**src/rtl/gbt_link_sequencer.sv**
```systemverilog
// Bring-up and recovery sequencer for the GBT transceiver bank: drives bank resets and
// SFP tx-disable, waits for TX/RX ready with timeouts, filters LOS and retries failed bring-ups.
module gbt_link_sequencer #(
    parameter int unsigned RESET_CYCLES      = 256,
    parameter int unsigned TIMEOUT_CYCLES    = 4_000_000,
    parameter int unsigned LOS_FILTER_CYCLES = 1024,
    parameter int unsigned MAX_RETRIES       = 7
) (
    input  logic       clk_ik,
    input  logic       rstn_ir,
    input  logic       enable_i,
    input  logic       los_i,
    input  logic       tx_ready_i,
    input  logic       rx_ready_i,
    input  logic       clear_fault_i,
    output logic       general_reset_o,
    output logic       reset_tx_o,
    output logic       reset_rx_o,
    output logic       clr_lost_flag_o,
    output logic       sfp_txdisable_o,
    output logic       link_up_o,
    output logic       fault_o,
    output logic [3:0] retry_cnt_o,
    output logic [2:0] state_o
);

    localparam int unsigned TIMER_MAX = (TIMEOUT_CYCLES > RESET_CYCLES) ? TIMEOUT_CYCLES : RESET_CYCLES;
    localparam int TIMER_W = $clog2(TIMER_MAX + 1);
    localparam int LOS_W   = $clog2(LOS_FILTER_CYCLES + 1);

    localparam logic [TIMER_W-1:0] RESET_LAST   = TIMER_W'(RESET_CYCLES - 1);
    localparam logic [TIMER_W-1:0] TIMEOUT_LAST = TIMER_W'(TIMEOUT_CYCLES - 1);
    localparam logic [LOS_W-1:0]   LOS_LAST     = LOS_W'(LOS_FILTER_CYCLES - 1);
    localparam logic [3:0]         RETRY_LIMIT  = 4'(MAX_RETRIES);

    typedef enum logic [2:0] {
        S_IDLE    = 3'd0,
        S_RESET   = 3'd1,
        S_WAIT_TX = 3'd2,
        S_WAIT_RX = 3'd3,
        S_LINK_UP = 3'd4,
        S_RECOVER = 3'd5,
        S_FAULT   = 3'd6
    } state_t;

    // Bit 0 = los, bit 1 = tx_ready, bit 2 = rx_ready
    logic [2:0] sync_meta_reg;
    logic [2:0] sync_reg;
    logic       los_sync;
    logic       tx_ready_sync;
    logic       rx_ready_sync;

    logic             los_filt_reg;
    logic [LOS_W-1:0] los_cnt_reg;

    state_t           state_reg, state_next;
    logic [TIMER_W-1:0] timer_reg;
    logic [3:0]       retry_reg, retry_next;
    logic             fail;
    logic             timed_out;
    logic             reset_done;

    logic general_reset_reg, general_reset_next;
    logic reset_tx_reg, reset_tx_next;
    logic reset_rx_reg, reset_rx_next;
    logic clr_lost_reg, clr_lost_next;
    logic txdisable_reg, txdisable_next;
    logic link_up_reg, link_up_next;
    logic fault_reg, fault_next;

    always_ff @(posedge clk_ik or negedge rstn_ir) begin
        if (!rstn_ir) begin
            sync_meta_reg <= '0;
            sync_reg      <= '0;
        end else begin
            sync_meta_reg <= {rx_ready_i, tx_ready_i, los_i};
            sync_reg      <= sync_meta_reg;
        end
    end

    assign los_sync      = sync_reg[0];
    assign tx_ready_sync = sync_reg[1];
    assign rx_ready_sync = sync_reg[2];

    // LOS is only accepted after LOS_FILTER_CYCLES consecutive cycles disagreeing with the filtered value
    always_ff @(posedge clk_ik or negedge rstn_ir) begin
        if (!rstn_ir) begin
            los_filt_reg <= 1'b1;
            los_cnt_reg  <= '0;
        end else if (los_sync != los_filt_reg) begin
            if (los_cnt_reg >= LOS_LAST) begin
                los_filt_reg <= ~los_filt_reg;
                los_cnt_reg  <= '0;
            end else begin
                los_cnt_reg <= los_cnt_reg + 1'b1;
            end
        end else begin
            los_cnt_reg <= '0;
        end
    end

    assign timed_out  = (timer_reg >= TIMEOUT_LAST);
    assign reset_done = (timer_reg >= RESET_LAST);

    always_comb begin
        state_next = state_reg;
        retry_next = retry_reg;
        fail       = 1'b0;

        case (state_reg)
            S_IDLE: begin
                if (enable_i && !los_filt_reg) state_next = S_RESET;
            end
            S_RESET: begin
                if (reset_done) state_next = S_WAIT_TX;
            end
            S_WAIT_TX: begin
                if (tx_ready_sync)  state_next = S_WAIT_RX;
                else if (timed_out) fail = 1'b1;
            end
            S_WAIT_RX: begin
                if (rx_ready_sync)  state_next = S_LINK_UP;
                else if (timed_out) fail = 1'b1;
            end
            S_LINK_UP: begin
                if (!rx_ready_sync)      state_next = S_RECOVER;
                else if (!tx_ready_sync) fail = 1'b1;
            end
            S_RECOVER: begin
                if (reset_done) state_next = S_WAIT_RX;
            end
            S_FAULT: begin
                if (clear_fault_i) begin
                    state_next = S_IDLE;
                    retry_next = '0;
                end
            end
            default: state_next = S_IDLE;
        endcase

        if (fail) begin
            if (retry_reg == RETRY_LIMIT) begin
                state_next = S_FAULT;
            end else begin
                retry_next = retry_reg + 1'b1;
                state_next = S_RESET;
            end
        end

        // Disable and loss-of-signal abort any attempt without counting it as a failure
        if (state_reg != S_FAULT && (!enable_i || los_filt_reg)) begin
            state_next = S_IDLE;
            retry_next = retry_reg;
        end

        if (state_next == S_LINK_UP) retry_next = '0;
    end

    always_comb begin
        general_reset_next = (state_next == S_IDLE) || (state_next == S_RESET) || (state_next == S_FAULT);
        reset_tx_next      = (state_next == S_RESET);
        reset_rx_next      = (state_next == S_RESET) || (state_next == S_RECOVER);
        txdisable_next     = (state_next == S_IDLE) || (state_next == S_FAULT);
        link_up_next       = (state_next == S_LINK_UP);
        fault_next         = (state_next == S_FAULT);
        clr_lost_next      = (state_reg == S_WAIT_RX) && (state_next == S_LINK_UP);
    end

    always_ff @(posedge clk_ik or negedge rstn_ir) begin
        if (!rstn_ir) begin
            state_reg         <= S_IDLE;
            retry_reg         <= '0;
            general_reset_reg <= 1'b1;
            reset_tx_reg      <= 1'b0;
            reset_rx_reg      <= 1'b0;
            txdisable_reg     <= 1'b1;
            link_up_reg       <= 1'b0;
            fault_reg         <= 1'b0;
            clr_lost_reg      <= 1'b0;
        end else begin
            state_reg         <= state_next;
            retry_reg         <= retry_next;
            general_reset_reg <= general_reset_next;
            reset_tx_reg      <= reset_tx_next;
            reset_rx_reg      <= reset_rx_next;
            txdisable_reg     <= txdisable_next;
            link_up_reg       <= link_up_next;
            fault_reg         <= fault_next;
            clr_lost_reg      <= clr_lost_next;
        end
    end

    // Shared timer restarts on every state change and sticks at all-ones
    always_ff @(posedge clk_ik or negedge rstn_ir) begin
        if (!rstn_ir) begin
            timer_reg <= '0;
        end else if (state_next != state_reg) begin
            timer_reg <= '0;
        end else if (timer_reg != '1) begin
            timer_reg <= timer_reg + 1'b1;
        end
    end

    assign general_reset_o = general_reset_reg;
    assign reset_tx_o      = reset_tx_reg;
    assign reset_rx_o      = reset_rx_reg;
    assign clr_lost_flag_o = clr_lost_reg;
    assign sfp_txdisable_o = txdisable_reg;
    assign link_up_o       = link_up_reg;
    assign fault_o         = fault_reg;
    assign retry_cnt_o     = retry_reg;
    assign state_o         = state_reg;

endmodule

```
**config.mk**
```make
export PLATFORM = ihp-sg13g2
export DESIGN_NAME = gbt_link_sequencer
export DESIGN_NICKNAME = d
export VERILOG_FILES = /design/src/rtl/gbt_link_sequencer.sv
export SDC_FILE = /design/constraint.sdc
export NUM_CORES = 1
export LEC_CHECK = 0
export ABC_CLOCK_PERIOD_IN_PS = 1550
export BUFFER_PORTS_ARGS = -buffer_cell sg13g2_buf_2
export CELL_PAD_IN_SITES_DETAIL_PLACEMENT = 0
export CELL_PAD_IN_SITES_GLOBAL_PLACEMENT = 2
export CORE_MARGIN = 20
export CORE_UTILIZATION = 38
export CTS_CLUSTER_DIAMETER = 120
export DETAILED_ROUTE_END_ITERATION = 12
export PLACE_DENSITY = 0.87
export SETUP_SLACK_MARGIN = 0.2
export SYNTH_ARGS = -nofsm -noshare
export SYNTH_HDL_FRONTEND = slang
export SYNTH_SLANG_ARGS = --single-unit
export TNS_END_PERCENT = 5
```
**constraint.sdc**
```tcl
create_clock -name clk_ik -period 1.55 [get_ports clk_ik]
set_input_delay 0.0775 -clock clk_ik [delete_from_list [all_inputs] [get_ports clk_ik]]
set_output_delay 0.0775 -clock clk_ik [all_outputs]
set_load 0.03 [all_outputs]
```
**ihp-sg13g2_excerpts/config.mk**
```make
# From ihp-sg13g2/config.mk (excerpt)
# A value set with ?= is a default, which the design's own settings replace.
export DONT_USE_CELLS += \
sg13g2_lgcp_1 \
sg13g2_sighold \
sg13g2_slgcp_1 \
sg13g2_dfrbp_2
export MIN_ROUTING_LAYER    ?= Metal2
export MAX_ROUTING_LAYER    ?= Metal5
```
**ihp-sg13g2_excerpts/tech.lef**
```lef
# From ihp-sg13g2/lef/sg13g2_tech.lef (excerpt)
LAYER Metal2
  TYPE ROUTING ;
  DIRECTION VERTICAL ;
  PITCH 0.48 ;
  WIDTH 0.20 ;
END Metal2
LAYER Metal3
  TYPE ROUTING ;
  DIRECTION HORIZONTAL ;
  PITCH 0.42 ;
  WIDTH 0.20 ;
END Metal3
LAYER Metal4
  TYPE ROUTING ;
  DIRECTION VERTICAL ;
  PITCH 0.48 ;
  WIDTH 0.20 ;
END Metal4
LAYER Metal5
  TYPE ROUTING ;
  DIRECTION HORIZONTAL ;
  PITCH 0.42 ;
  WIDTH 0.20 ;
END Metal5
# From ihp-sg13g2/lef/sg13g2_stdcell.lef (excerpt)
SITE CoreSite
  CLASS CORE ;
  SIZE 0.48 BY 3.78 ;
END CoreSite
```
**ihp-sg13g2_excerpts/setRC.tcl**
```tcl
# From ihp-sg13g2/setRC.tcl (excerpt)
# kohm/um and pF/um, for estimates until the routed wires are extracted.
set_layer_rc -layer Metal2 -resistance 2.53519E-03 -capacitance 1.69121E-04
set_layer_rc -layer Metal3 -resistance 1.54329E-03 -capacitance 1.82832E-04
set_layer_rc -layer Metal4 -resistance 6.31424E-04 -capacitance 1.66454E-04
set_layer_rc -layer Metal5 -resistance 6.84051E-04 -capacitance 8.57431E-05
set_wire_rc -signal -resistance 2.07259E-03 -capacitance 1.73072E-04
set_wire_rc -clock -resistance 2.48603E-03 -capacitance 1.44812E-04
```
**ihp-sg13g2_excerpts/cells.lib**
```liberty
/* Excerpt of the cell library that the flow read, with its values unchanged. Cells: for some kinds
   of gate, the type with the most total area after synthesis of run 1. Some cells of the worst
   setup path after synthesis of run 1 are included. Delay tables are given for some arcs of that
   path, cut to the rows and columns near its slews and loads. The other tables are samples, cut to
   their first index points. Everything else is left out. */
/* ihp-sg13g2/lib/sg13g2_stdcell_typ_1p20V_25C.lib */
library (sg13g2_stdcell_typ_1p20V_25C) {
  delay_model : table_lookup;
  capacitive_load_unit (1,pf);
  leakage_power_unit : "1pW";
  time_unit : "1ns";
  voltage_unit : "1V";
  nom_temperature : 25;
  nom_voltage : 1.2;
  operating_conditions (sg13g2_stdcell_typ_1p20V_25C) {
    process : 1;
    temperature : 25;
    voltage : 1.2;
  }
  power_lut_template (POWER_7x7ds1) {
    variable_1 : input_transition_time;
    variable_2 : total_output_net_capacitance;
  }
  lu_table_template (TIMING_DELAY_7x7ds1) {
    variable_1 : input_net_transition;
    variable_2 : total_output_net_capacitance;
  }
  power_lut_template (passive_POWER_7x1ds1) {
    variable_1 : input_transition_time;
  }
  cell (sg13g2_a21oi_2) {
    area : 14.5152;
    pin (Y) {
      direction : "output";
      function : "!((A1*A2)+B1)";
      timing () {
        related_pin : "A1";
        timing_sense : negative_unate;
        timing_type : combinational;
        cell_fall (TIMING_DELAY_7x7ds1) {
          index_1 ("0.0186, 0.0966");
          index_2 ("0.001, 0.0468");
          values ( \
            "0.0360945, 0.133629", \
            "0.0637239, 0.17566" \
          );
        }
      }
    }
    pin (A1) {
      direction : "input";
      capacitance : 0.00581304;
    }
    pin (A2) {
      direction : "input";
      capacitance : 0.00608028;
    }
    pin (B1) {
      direction : "input";
      capacitance : 0.00564011;
    }
  }
  cell (sg13g2_and4_1) {
    area : 14.5152;
    pin (X) {
      direction : "output";
      function : "(A*B*C*D)";
      timing () {
        related_pin : "B";
        timing_sense : positive_unate;
        timing_type : combinational;
        cell_rise (TIMING_DELAY_7x7ds1) {
          index_1 ("0.0186, 0.0966, 0.174");
          index_2 ("0.001, 0.0234, 0.039");
          values ( \
            "0.127583, 0.210797, 0.255763", \
            "0.157046, 0.240545, 0.285983", \
            "0.18056, 0.26552, 0.311143" \
          );
        }
      }
    }
    pin (A) {
      direction : "input";
      capacitance : 0.00236977;
    }
    pin (B) {
      direction : "input";
      capacitance : 0.00249579;
    }
    pin (C) {
      direction : "input";
      capacitance : 0.00249119;
    }
    pin (D) {
      direction : "input";
      capacitance : 0.00249915;
    }
  }
  cell (sg13g2_buf_4) {
    area : 14.5152;
    pin (X) {
      direction : "output";
      function : "A";
      timing () {
        related_pin : "A";
        timing_sense : positive_unate;
        timing_type : combinational;
        cell_rise (TIMING_DELAY_7x7ds1) {
          index_1 ("0.0966, 0.174");
          index_2 ("0.001, 0.0936");
          values ( \
            "0.112562, 0.189354", \
            "0.142069, 0.221334" \
          );
        }
      }
    }
    pin (A) {
      direction : "input";
      capacitance : 0.00370215;
    }
  }
  cell (sg13g2_dfrbpq_1) {
    area : 48.9888;
    cell_leakage_power : 510.516;
    pin (Q) {
      direction : "output";
      function : "IQ";
    }
    pin (CLK) {
      direction : "input";
      capacitance : 0.00276968;
      internal_power () {
        rise_power (passive_POWER_7x1ds1) {
          index_1 ("0.0186, 0.0966");
          values ( \
            "0.0110468, 0.0106605" \
          );
        }
      }
    }
    pin (D) {
      direction : "input";
      capacitance : 0.00141962;
    }
    pin (RESET_B) {
      direction : "input";
      capacitance : 0.00508666;
    }
    ff (IQ,IQN) {
      clear : "RESET_B'";
      clocked_on : "CLK";
      next_state : "D";
    }
  }
  cell (sg13g2_nor3_2) {
    area : 16.3296;
    cell_leakage_power : 185.71;
    pin (Y) {
      direction : "output";
      function : "!(A+B+C)";
      internal_power () {
        related_pin : "C";
        rise_power (POWER_7x7ds1) {
          index_1 ("0.0186, 0.0966, 0.174");
          index_2 ("0.001, 0.0468, 0.078");
          values ( \
            "0.00614623, 0.00696937, 0.00694543", \
            "0.00595836, 0.0064926, 0.00653932", \
            "0.00624392, 0.00629698, 0.00667679" \
          );
        }
      }
    }
    pin (A) {
      direction : "input";
      capacitance : 0.00575969;
    }
    pin (B) {
      direction : "input";
      capacitance : 0.0057518;
    }
    pin (C) {
      direction : "input";
      capacitance : 0.00557185;
    }
  }
  cell (sg13g2_or4_1) {
    area : 14.5152;
    pin (X) {
      direction : "output";
      function : "(A+B+C+D)";
      timing () {
        related_pin : "B";
        timing_sense : positive_unate;
        timing_type : combinational;
        cell_rise (TIMING_DELAY_7x7ds1) {
          index_1 ("0.174, 0.3294");
          index_2 ("0.001, 0.0234");
          values ( \
            "0.13646, 0.206272", \
            "0.177688, 0.250115" \
          );
        }
      }
    }
    pin (A) {
      direction : "input";
      capacitance : 0.00258785;
    }
    pin (B) {
      direction : "input";
      capacitance : 0.00249715;
    }
    pin (C) {
      direction : "input";
      capacitance : 0.00246439;
    }
    pin (D) {
      direction : "input";
      capacitance : 0.00238229;
    }
  }
  cell (sg13g2_xor2_1) {
    area : 14.5152;
    cell_leakage_power : 184.817;
    pin (X) {
      direction : "output";
      function : "(A^B)";
    }
    pin (A) {
      direction : "input";
      capacitance : 0.00574527;
    }
    pin (B) {
      direction : "input";
      capacitance : 0.00513561;
    }
  }
}
```
# After elaboration in Yosys (flattened, before gate mapping)
# Cells that the tools add are included.
# word_totals
register_bits,54
latchBits,0
ram_bits,0
rom_bits,0
word_cells,78
n_memories,0
# op_classes
addsub,3
multipliers,0
n_div,0
order_cmp,3
n_eq_ne,16
n_shift,0
n_mux,27
bitwise,1
reduce_logical,14
# ops
op,count
22-bit two-way mux,2
3-bit two-way mux,10
4-bit two-way mux,6
"22-bit by 1-bit adder with 22-bit output, second input constant",1
"22-bit greater-or-equal comparator, second input constant",1
"22-bit by 8-bit greater-or-equal comparator with 1-bit output, second input constant",1
11-bit two-way mux,2
"22-bit inequality test, second input constant",1
3-bit one-hot mux with 7 select lines,1
"3-bit == test, second input constant",6
"11-bit by 1-bit adder with 11-bit output, second input constant",1
"11-bit by 10-bit greater-or-equal comparator with 1-bit output, second input constant",1
"3-bit by 1-bit == test with 1-bit output, second input constant",2
"3-bit by 2-bit == test with 1-bit output, second input constant",2
3-bit zero test,2
1-bit logical OR,5
1-bit two-way mux,5
"4-bit by 1-bit adder with 4-bit output, second input constant",1
"4-bit by 3-bit == test with 1-bit output, second input constant",1
1-bit logical AND,3
3-bit inequality test,1
"3-bit inequality test, second input constant",1
1-bit one-hot mux with 3 select lines,1
1-bit zero test,2
5 further kinds,5

# Longest topological paths before layout
# Gate-level depths: netlist of run 1.
# logic_depth
word_depth,9
depth_mapped,10
ltp_nobuf,7

# Worst setup path before layout of run 1
# Ideal clock, no wire load.
# synth_timing
kind,register -> register
startpoint,reg timer_reg[1]
endpoint,reg timer_reg[11]
t_arrival_ns,1.360
required_time_ns,1.429
slack_ns,0.068
stages_incl_launch_ff,10
n_path_buf,2
period_less_slack_ns,1.482
path_cell_list,dfrbpq_1 > and4_1 > a21oi_2 > a221oi_1 > or4_1 > nand2_1 > a221oi_1 > buf_4 > buf_16 > nor3_2
# synth_between
elab_chain_cells,8
elab_cells_between_ends,17
cone_classes,1 x add/sub; 2 x order compare; 2 x eq/ne; 11 x mux; 1 x reduce/logical
# synth_rtl
item,line,text
start: declaration,57,logic [TIMER_W-1:0] timer_reg;
start signal: assignment,200,timer_reg <= timer_reg + 1'b1;
22-bit greater-or-equal comparator,102,assign timed_out = (timer_reg >= TIMEOUT_LAST);
1-bit two-way mux,"119, 123",
1-bit two-way mux (on tied branches),"122, 118",
1-bit one-hot mux with 3 select lines,110,case (state_reg)
3-bit two-way mux,141,if (fail) begin
3-bit two-way mux,151,if (state_reg != S_FAULT && (!enable_i || los_filt_reg)) begin
3-bit inequality test,197,end else if (state_next != state_reg) begin
22-bit two-way mux or 2-bit nonzero test (tied branches),--,
# Several ways; a longest one is shown, not always the timed one. The select of a mux whose other input is x is not followed.
# A chain may end at the register's enable or synchronous reset.

# Worst setup path in the final report of run 1
# layout_timing
startpoint,reg timer_reg[20]
endpoint,reg timer_reg[11]
# The elaborated chain is that of the path after synthesis.

# The excerpt's cells in the synthesized netlist of run 1
# synth_cell_usage
lib_cell,count,area_um2
dfrbpq_1,53,2596.4
nor3_2,22,359.3
xor2_1,16,232.2
buf_4,7,101.6
and4_1,5,72.6
or4_1,4,58.1
a21oi_2,2,29.0
types not in the excerpt (26),196,1923.2
all cells,305,5372.4

# Slew, load and delay along the worst setup path after synthesis of run 1
# Ideal clock, no wire load.
# synth_launch
kind,register -> register
launch_clk_at_ns,0.0000
# synth_path_arcs
lib_cell,pins,edges,in_slew_ns,fanout,load_pF,cell_delay_ns,t_out_ns
dfrbpq_1,CLK->Q,rise->rise,0.0000,7,0.0228,0.2106,0.2106
and4_1,B->X,rise->rise,0.1006,3,0.0116,0.1977,0.4083
a21oi_2,A1->Y,rise->fall,0.0720,5,0.0140,0.0855,0.4938
a221oi_1,B2->Y,fall->rise,0.0673,4,0.0111,0.2158,0.7096
or4_1,B->X,rise->rise,0.2071,3,0.0088,0.1699,0.8795
nand2_1,A->Y,rise->fall,0.0528,1,0.0030,0.0491,0.9285
a221oi_1,A2->Y,fall->rise,0.0448,1,0.0039,0.1543,1.0829
buf_4,A->X,rise->rise,0.1224,4,0.0433,0.1579,1.2408
buf_16,A->X,rise->rise,0.0625,10,0.0569,0.0883,1.3291
nor3_2,A->Y,rise->fall,0.0299,1,0.0014,0.0312,1.3603
# synth_path_end
t_arrival_ns,1.3603
required_time_ns,1.4286
slack_ns,0.0684

==> results of run 1 <==
-- stage by stage --
stage	cells	TNS, ns	hold slack, ns
3_5_place_dp	404	-2.00	0.171
5_1_grt	431	-3.32	0.0649
6_report	431	-0.875	0.0746
2_1_floorplan	305	0	0.110
4_1_cts	428	-1.57	0.0695
3_3_place_gp	404	-1.94	0.170
-- placed cells by master (no fill, tap or decap), drive strengths merged, types with 5 or more instances in the layout --
master and count:
o21ai 14, and4 6, dfrbpq 53, a221oi 9, nand4 9, buf 130, inv 16, nand2 24
xor2 16, a21o 5, and2 6, a21oi 12, nor2 33, nor3 32, nor4 6, nand2b 6
nor2b 6, xnor2 10, nand3 17
-- power groups by stage --
stage | clock (µW) | sequential [µW] | combinational, µW
2_1_floorplan | 0 | 1870 | 9.31
3_3_place_gp | 0 | 1870 | 38.1
3_5_place_dp | 0 | 1870 | 39.1
4_1_cts | 560 | 1840 | 44.2
5_1_grt | 607 | 1840 | 50.0
6_report | 541 | 1840 | 44.3
-- final cells by class --
class	instances	area share [%]
Clock buffer	13	2.46
Clock inverter	3	0.252
Inverter	13	1.09
Multi-Input combinational cell	229	39.8
Sequential cell	53	40.2
Timing Repair Buffer	120	16.3
-- kinds of logic (layout without fill, tap and decap cells) --
group	Yosys count	in the layout	synth area share [%]
simple gates	161	161	30.8
mux	1	1	0.338
buf+inv	23	149	5.07
compound gates	41	41	8.41
flops	53	53	48.3
xor+xnor	26	26	7.02
-- worst max-delay path by stage --
stage | from | end | slack, ns | cells past startpoint
floorplan | timer_reg[13] | timer_reg[11] | 0.09 | 9
global placement | timer_reg[21] | timer_reg[19] | -0.13 | 10
detailed placement | timer_reg[21] | timer_reg[19] | -0.12 | 10
CTS | timer_reg[21] | timer_reg[11] | -0.09 | 11
global route | timer_reg[20] | timer_reg[11] | -0.17 | 11
finish | timer_reg[20] | timer_reg[11] | -0.06 | 11
-- metal layers --
metal / GRT usage, % / wire length, µm / up-vias
Metal2: 12.8 / 5110 / 1113
Metal5: 0 / 0 / -
Metal1: - / - / 1364
Metal4: 0 / 275 / 0
Metal3: 8.21 / 4100 / 43
-- what timing repair did --
action / in CTS / in global routing
pin swaps: 9 / 31
endpoints found under the setup margin: 39 / 43
hold buffers: 3 / 0
setup buffers: 5 / 3
resized for setup: 7 / 18
endpoints found under the hold margin: 3 / 0
-- worst register-to-register path, stage by stage, from the launching register on --
cell and delay [ns]:
dfrbpq_1 0.19, buf_2 0.08, or4_1 0.22, buf_1 0.09
nor4_2 0.13, a221oi_1 0.12, or4_1 0.21, nand2_2 0.04
a221oi_1 0.08, buf_4 0.12, buf_8 0.10, nor3_2 0.09
==> summary.txt, run 1 <==
Status
  – Status: complete, but fails checks
  – Violated checks: setup timing

Synthesis
  – FF+latch count, synth: 53
  – Unique masters post-synth: 33
  – Most common cell in the synthesized netlist: dfrbpq_1
  – Post-synthesis cell area: about 0.0054 mm²
  – Largest area contributor in the netlist: dfrbpq_1
  – Post-Synthesis Cells: between 300 and 400
  – Syn avg cell area: approximately 18 µm²
  – Synth Flop Type: dfrbpq_1
  – Synth warn: 1
  – Seq/Total Area, Yosys: just under 50%
  – Top-area cell type share of the netlist area: between 40% and 50%
  – Ranking of synthesized cells by area: dfrbpq_1, nor3_2, nor2_1
  – Synth Net Count: between 300 and 400
  – Commonest cells post-synth: dfrbpq_1, nor2_1, nand2_1, nor3_2, nand3_1

GRT
  – Remaining global-route overflow: 0
  – Total GRT Usage: roughly 5.1%
  – Largest net degree at the start of global routing: 9
  – Antenna violations before repair: 0
  – Vias in the first global route: 2,598
  – First-pass GRT wire length: between 15,000 and 20,000 µm

STA
  – Final Hold Viols: 0
  – Period utilization: 104%
  – Worst Setup Slack, final: -0.0591 ns
  – Setup Viol. Count Final: 22
  – Max-slew violation count: 0
  – Slew Limit Headroom: around 89%
  – Slew @ Worst Pin: ~0.28 ns
  – Final Critical Period: 1.61 ns
  – Max Fclk: ~620 MHz
  – Clock skew after layout: 0.00657 ns
  – Pins over their fanout limit: 0
  – RSZ-0062 raised after global routing: true

Clock tree
  – CTS Buffer Depth: 2
  – Clock Latency Late Sink: 0.24 ns
  – H-tree levels: 3
  – CTS buffer count: 9
  – CTS tree: built
  – Clock transition at path regs: about 0.050 ns
  – Root Buffer: buf_4
  – Sink Count: 53

Floorplan
  – I/O pins: 21
  – Core footprint: 0.0134 mm²
  – Row Count: 30
  – Initial Utilization: between 30% and 40%
  – Die height: 159 µm
  – Horiz. Die Dim: 159 µm
  – Tap Cells: 0
  – Die area: between 0.02 and 0.03 mm²

Drt
  – DRT iter0 DRCs: ~140
  – Post-DR wirelength/cell: 22.0 µm
  – Detailed Routing Iterations Pass 1: 4
  – Vias: between 2,000 and 3,000
  – DR vias/cell: around 6
  – DRT antenna net count: 0
  – Post-Route WL: between 9000 and 10,000 µm
  – DRC: 0

Worst setup path
  – Critical path endpoint category: flop
  – CP max stage delay: ~0.22 ns
  – CP cell instances: buf_2 > or4_1 > buf_1 > nor4_2 > a221oi_1 > or4_1 > nand2_2 > a221oi_1 > buf_4 > buf_8 > nor3_2
  – Crit Path Class: flop to flop
  – Delay-heaviest family, CP: simple AND/OR/NAND/NOR gates
  – Crit Path Max Fanout: 8
  – Reg2Reg Setup Slack: -0.06 ns
  – R2R Path End: timer_reg[11]
  – Reg2Reg Launch Point: timer_reg[20]
  – Buffers and inverters on the worst path: 4
  – Cells on worst reg2reg path: 11
  – CP startpoint kind: flop
  – Slowest CP cell: or4_1
  – Crit path required time: roughly 1.7 ns
  – Arrival time worst endpoint: 1.71 ns

Pwr
  – LEAKAGE: about 0.46 µW
  – Combinational Power Share: under 10%
  – Clk pwr share: 22.3%
  – Sequential share of power: 75.9%
  – Power Density: roughly 370 mW/mm²
  – Sw Share: a little over an eighth
  – P_int: between 2000 and 2500 µW
  – Sw power: 324 µW
  – Worst vdd ir: just over 6 mV
  – Total Power: 2430 µW

Finish
  – Filler cell count: 811
  – Multi-input logic area: 0.00258 mm²
  – Ant. Diodes: 0
  – Post-Layout Inst Area: roughly 0.0065 mm²
  – Share of layout cells above drive strength 1: about 22%
  – NumNets Final: around 430
  – FF+latch area: 0.00261 mm²
  – P&R area growth vs syn: 20.8%
  – Largest register FFs: 22
  – Post-layout util: about half

Min path
  – Worst min path class: input port to asynchronous set/reset pin

Placement
  – Place WS: -0.115 ns
  – Area after DPL: 0.00609 mm²
  – Port Buffers: 20
  – RePlAce Congestion: a little under 0.5
  – Hpwl dp: between 7000 and 8000 µm

Flow run
  – Max-cap violations: 0
Note: power is estimated with default switching activity, not from simulation.
==> inputs of run 2 (changes only) <==
Settings changed: ABC_AREA from default to 1, CORE_UTILIZATION 38 to 36.
==> run 2 against run 1 <==
  * The flow still finishes with violations (setup timing)
  * Fmax increased by 2.9%
  * Register-to-register slack improved by 0.05 ns
  * Worst hold slack got worse by 0.037 ns
  * First-iteration DRC count decreased by 35%
  * Power decreased by 1.5%
  * Core utilization decreased by 0.96 points
  * Sequential power about the same
  * Synthesized area decreased by 8.7%
  * Routed wire length decreased by 8.5%
  * Critical path depth increased by 7
  * Die area decreased by 2.7%
  * Synthesized cell count increased by 3.3%
  * Largest power group unchanged
==> summary.txt, run 2 <==
Status
  – Status: complete, but fails checks
  – Violated checks: setup timing

Synthesis
  – Most common cell in the synthesized netlist: dfrbpq_1
  – FF+latch count, synth: 53
  – Commonest cells post-synth: dfrbpq_1, nand2_1, inv_1, nor2_1, nor3_1
  – Post-synthesis cell area: between 0.004 and 0.005 mm²
  – Top-area cell type share of the netlist area: 52.9%
  – Largest area contributor in the netlist: dfrbpq_1
  – Synth Net Count: approximately 320
  – Synth Flop Type: dfrbpq_1
  – Unique masters post-synth: 28
  – Syn avg cell area: around 16 µm²
  – Post-Synthesis Cells: 315
  – Seq/Total Area, Yosys: a little over half
  – Ranking of synthesized cells by area: dfrbpq_1, nand2_1, nor2_1
  – Synth warn: 1

STA
  – Hold Slack: ~0.037 ns
  – Slew Limit Headroom: between 90% and 100%
  – Max Fclk: 640 MHz
  – RSZ-0062 raised after global routing: true
  – Final Critical Period: roughly 1.6 ns
  – Period utilization: 101%
  – Clock skew after layout: 0.00770 ns
  – Pins over their fanout limit: 0
  – Slew @ Worst Pin: 0.232 ns
  – Setup Viol. Count Final: 1
  – Final Hold Viols: 0
  – Max-slew violation count: 0
  – Worst Setup Slack, final: -0.0130 ns

Floorplan
  – Row Count: 30
  – Die area: around 0.025 mm²
  – Core footprint: roughly 0.013 mm²
  – Tap Cells: 0
  – Horiz. Die Dim: approximately 160 µm
  – Initial Utilization: a little under two fifths
  – I/O pins: 21
  – Die height: ~160 µm

GRT
  – Metal4 GRT Util: 0%
  – Most used routing layer: Metal2
  – Antenna violations before repair: 0
  – Vias in the first global route: 2,448
  – Largest net degree at the start of global routing: 9
  – First-pass GRT wire length: 14,200 µm
  – Total GRT Usage: under 10%
  – GRT Metal3 Usage: around 8.0%
  – Metal2 global-route usage: between 10 and 15%
  – Remaining global-route overflow: 0

Placement
  – Inst Count DP: 400
  – RePlAce Congestion: around 0.47
  – Port Buffers: 20
  – Hpwl dp: 6490 µm
  – Area after DPL: approximately 0.0056 mm²

Clock tree
  – H-tree levels: 3
  – Sink Count: 53
  – Clock Latency Late Sink: roughly 0.24 ns
  – Root Buffer: buf_4
  – CTS tree: built
  – CTS Buffer Depth: 2
  – Clock transition at path regs: around 0.050 ns
  – CTS buffer count: 9

Finish
  – Ant. Diodes: 0
  – Post-Layout Inst Area: about 0.0062 mm²
  – Commonest non-fill, non-tap cell in the layout: buf_1
  – Multi-input logic area: around 0.0021 mm²
  – Most frequent cells in the layout: buf_1, dfrbpq_1, inv_1
  – Filler cell count: 819
  – Post-Layout Cell Count: 435
  – Largest register FFs: 22
  – NumNets Final: 441
  – FF+latch area: 0.00261 mm²
  – Share of layout cells above drive strength 1: between 20% and 30%
  – P&R area growth vs syn: 27.0%

Drt
  – Detailed Routing Iterations Pass 1: 4
  – WL Metal2: about 4900 µm
  – Metal3 routed WL: roughly 3700 µm
  – DR vias/cell: ~5.3
  – DRT iter0 DRCs: between 80 and 90
  – DRT antenna net count: 0
  – Routed Metal4 length: roughly 90 µm
  – Post-DR wirelength/cell: about 20 µm
  – Post-Route WL: about 8700 µm
  – Vias: 2,290
  – DRC: 0

Pwr
  – Power Density: roughly 380 mW/mm²
  – Worst vdd ir: approximately 6.4 mV
  – LEAKAGE: 0.459 µW

Worst setup path
  – Crit path required time: roughly 1.7 ns
  – Reg2Reg Setup Slack: -0.01 ns
  – Cells on worst reg2reg path: 18
  – CP Launch Point: timer_reg[1]
  – Arrival time worst endpoint: 1.68 ns
  – Crit Path Max Fanout: 3
  – Critical path endpoint category: flop
  – Reg2Reg Launch Point: timer_reg[1]
  – R2R Path End: timer_reg[10]
  – Crit Path Class: flop to flop
  – CP startpoint kind: flop

Min path
  – Worst min path class: input port to asynchronous set/reset pin

Flow run
  – Max-cap violations: 0
==> run 2: cell types whose count changed in the layout (fill, tap and decap cells not counted), moves of 6 or more <==
cell / delta
inv_1: +23
nand2_1: +16
nand2_2: +16
xor2_1: -13
a21oi_2: +12
buf_1: -10
nor3_2: -10
nor2_2: +9
a221oi_1: -8
o21ai_1: -7
inv_2: +6
xnor2_1: +6
==> run 2: cells by family after synthesis <==
kind of cell	Yosys count	share of synthesized area, %
simple gates	157	26.2
flops	53	52.9
buf+inv	52	7.62
compound gates	34	7.65
xor+xnor	19	5.62
==> run 2: report_power, final <==
part / internal, µW / total, µW / switching (µW)
combinational: 16.8 / 44.9 / 28.1
sequential: 1830 / 1830 / 4.99
clock: 220 / 514 / 293
==> run 2: layout make-up <==
type                       instances  share of cell area (%)
clock inverter                     3                   0.262
multi-input combinational        210                    34.4
timing repair buffer             114                    16.8
inverter                          46                    4.54
clock buffer                       9                    2.10
sequential                        53                    41.9
==> run 2: repair_timing <==
item	4_1_cts	5_1_grt
hold buffers	3	0
setup buffers	15	5
endpoints found under the hold margin	3	0
pin swaps	12	19
setup endpoints to repair	43	45
resized for setup	43	30
==> run 2: layer usage <==
| layer | vias to the layer above | share of wire [%] |
|---|---|---|
| Metal1 | 1287 | - |
| Metal2 | 980 | 56 |
| Metal3 | 23 | 43 |
| Metal4 | 0 | 1.0 |
| Metal5 | - | 0 |
==> run 2: through the flow <==
step	util [%]	total power [µW]	setup TNS [ns]	worst slack (ns)
floorplan	-	1860	-2.85	-0.160
global placement	42.4	1890	-1.44	-0.0687
detailed placement	42.4	1890	-1.56	-0.0963
CTS	46.0	2410	-0.0145	-0.00552
global route	47.3	2460	-3.37	-0.150
finish	47.3	2390	-0.0130	-0.0130
==> run 2: worst max-delay path, cell delays in order (launching register included) <==
cell      delay, ns
dfrbpq_2       0.20
nand2_2        0.06
nor2b_2        0.06
nand4_1        0.09
buf_2          0.12
nor2_2         0.07
nand2_2        0.06
buf_1          0.07
buf_1          0.07
buf_1          0.06
buf_1          0.06
buf_1          0.06
buf_1          0.06
buf_1          0.06
buf_1          0.06
buf_1          0.06
buf_1          0.06
xnor2_1        0.10
a21oi_2        0.06
==> run 2: worst max-delay path by stage <==
stage,cells past startpoint,endpoint,slack [ns]
6_report,18,timer_reg[10],-0.01
5_1_grt,15,timer_reg[1],-0.15
4_1_cts,15,timer_reg[1],-0.006
3_5_place_dp,16,timer_reg[1],-0.1
3_3_place_gp,17,timer_reg[2],-0.07
2_1_floorplan,14,timer_reg[8],-0.16
==> inputs of run 3 (changes only) <==
Settings changed: CORE_MARGIN 20 to default.
==> run 3 against run 2 <==
  * The flow still finishes with violations (setup timing)
  * Setup slack got worse by 0.059 ns
  * Sequential power about the same
  * Critical path depth unchanged
  * Die area decreased by 6.3%
  * Largest power group unchanged
==> summary.txt, run 3 (synthesis results as in run 2) <==
Worst setup path
  – Cells on worst reg2reg path: 18
  – Crit Path Max Fanout: 4
  – Reg2Reg Launch Point: timer_reg[1]
  – R2R Path End: timer_reg[7]
  – CP startpoint kind: flop
  – Arrival time worst endpoint: 1.73 ns
  – Crit Path Class: flop to flop
  – Reg2Reg Setup Slack: -0.07 ns
  – Critical path endpoint category: flop
  – Crit path required time: 1.66 ns

STA
  – Slew @ Worst Pin: 0.227 ns
  – Final Critical Period: roughly 1.6 ns
  – Setup Viol. Count Final: 22
  – Period utilization: 105%
  – Final Hold Viols: 0
  – Pins over their fanout limit: 0
  – Worst Setup Slack, final: -0.0719 ns
  – Clock skew after layout: approximately 0.0073 ns
  – RSZ-0062 raised after global routing: true
  – Slew Limit Headroom: about nine tenths
  – Max-slew violation count: 0
  – Max Fclk: ~620 MHz

GRT
  – First-pass GRT wire length: 13,800 µm
  – Largest net degree at the start of global routing: 9
  – Vias in the first global route: between 2,000 and 2,500
  – Antenna violations before repair: 0
  – Remaining global-route overflow: 0
  – Total GRT Usage: a little over 5%

Drt
  – DR vias/cell: roughly 5.2
  – Routed Metal4 length: ~30 µm
  – WL Metal2: just under 5000 µm
  – DRT iter0 DRCs: 73
  – Detailed Routing Iterations Pass 1: 4
  – Post-Route WL: roughly 8400 µm
  – DRT antenna net count: 0
  – Metal3 routed WL: approximately 3500 µm
  – Post-DR wirelength/cell: 18.5 µm
  – DRC: 0
  – Vias: ~2,300

Floorplan
  – Row Count: 30
  – Initial Utilization: a little under two fifths
  – Horiz. Die Dim: 152 µm
  – Die height: 152 µm
  – Die area: 0.0230 mm²
  – I/O pins: 21
  – Core footprint: around 0.013 mm²
  – Tap Cells: 0

Finish
  – Commonest non-fill, non-tap cell in the layout: buf_1
  – Largest register FFs: 22
  – Ant. Diodes: 0
  – Post-Layout Inst Area: 0.00632 mm²
  – Share of layout cells above drive strength 1: a little over a quarter
  – Most frequent cells in the layout: buf_1, dfrbpq_1, nand2_1
  – NumNets Final: about 460
  – P&R area growth vs syn: 28.8%

Clock tree
  – CTS tree: built
  – CTS Buffer Depth: 2
  – Root Buffer: buf_4
  – H-tree levels: 3
  – Clock Latency Late Sink: 0.23 ns
  – CTS buffer count: 9
  – Clock transition at path regs: roughly 0.05 ns
  – Sink Count: 53

Pwr
  – LEAKAGE: 0.458 µW
  – Power Density: 376 mW/mm²
  – Worst vdd ir: 7.27 mV
  – Sw Share: between 10% and 20%
  – Sequential share of power: ~77%
  – Combinational Power Share: under 10%
  – Clk pwr share: a little over a fifth
  – Sw power: 309 µW
  – P_int: 2070 µW

Status
  – Violated checks: setup timing
  – Status: complete, but fails checks

Placement
  – Port Buffers: 20
  – Area after DPL: around 0.0056 mm²
  – Place WS: -0.104 ns
  – Hpwl dp: 6290 µm
  – RePlAce Congestion: about 0.47

Min path
  – Worst min path class: input port to asynchronous set/reset pin

Flow run
  – Max-cap violations: 0
## run 3: area by class of cell
cell class,count,area (µm²)
inverter,46,285
clock inverter,3,16.3
sequential,53,2610
timing repair buffer,131,1140
clock buffer,9,131
fill,807,6850
multi-input combinational,210,2140
## run 3: repair_timing
item | 4_1_cts | 5_1_grt
setup buffers | 23 | 7
hold buffers | 3 | 0
cloned | 0 | 0
endpoints found under the hold margin | 3 | 0
pin swaps | 6 | 23
endpoints found under the setup margin | 40 | 45
gates resized for setup | 30 | 38
## run 3: worst max path at each step
stage | slack, ns | start | to
finish | -0.07 | timer_reg[1] | timer_reg[7]
global route | -0.18 | timer_reg[1] | timer_reg[7]
CTS | -0.05 | timer_reg[1] | timer_reg[18]
detailed placement | -0.10 | state_o[1] | timer_reg[18]
global placement | -0.09 | state_o[1] | timer_reg[16]
floorplan | -0.16 | timer_reg[0] | timer_reg[8]
## run 3: layer usage
layer	part of all wire [%]	track usage [%]
Metal3	42	8.07
Metal2	57	12.9
Metal4	0.36	0
Metal5	0	0
## run 3: worst max-delay path, cell delays in order (launching register included)
cell,delay [ns]
dfrbpq_1,0.20
nand2_2,0.07
nor2b_2,0.06
buf_2,0.10
nand3_1,0.11
buf_1,0.10
buf_1,0.06
buf_1,0.06
buf_1,0.06
buf_1,0.07
buf_1,0.08
buf_1,0.06
buf_1,0.06
buf_1,0.06
buf_1,0.06
buf_1,0.06
a21oi_1,0.08
xnor2_1,0.07
nor2_1,0.07
## run 3: stage by stage
step,utilization [%],cells,power (µW),TNS [ns],hold WS [ns]
after floorplan,-,315,1860,-2.85,0.110
after global placement,42.5,407,1890,-1.66,0.170
after detailed placement,42.5,407,1900,-1.76,0.170
after CTS,46.3,445,2400,-0.630,0.0997
after global routing,48.0,452,2450,-4.51,0.0922
final,48.0,452,2380,-0.437,0.0913
## run 3: power groups by stage
stage                     clock network, µW  logic [µW]  registers [µW]
final                                   496        46.1            1840
after global routing                    569        52.1            1830
after CTS                               521        43.7            1830
after detailed placement                  0        38.5            1860
after global placement                    0        37.8            1860
after floorplan                           0        7.17            1860
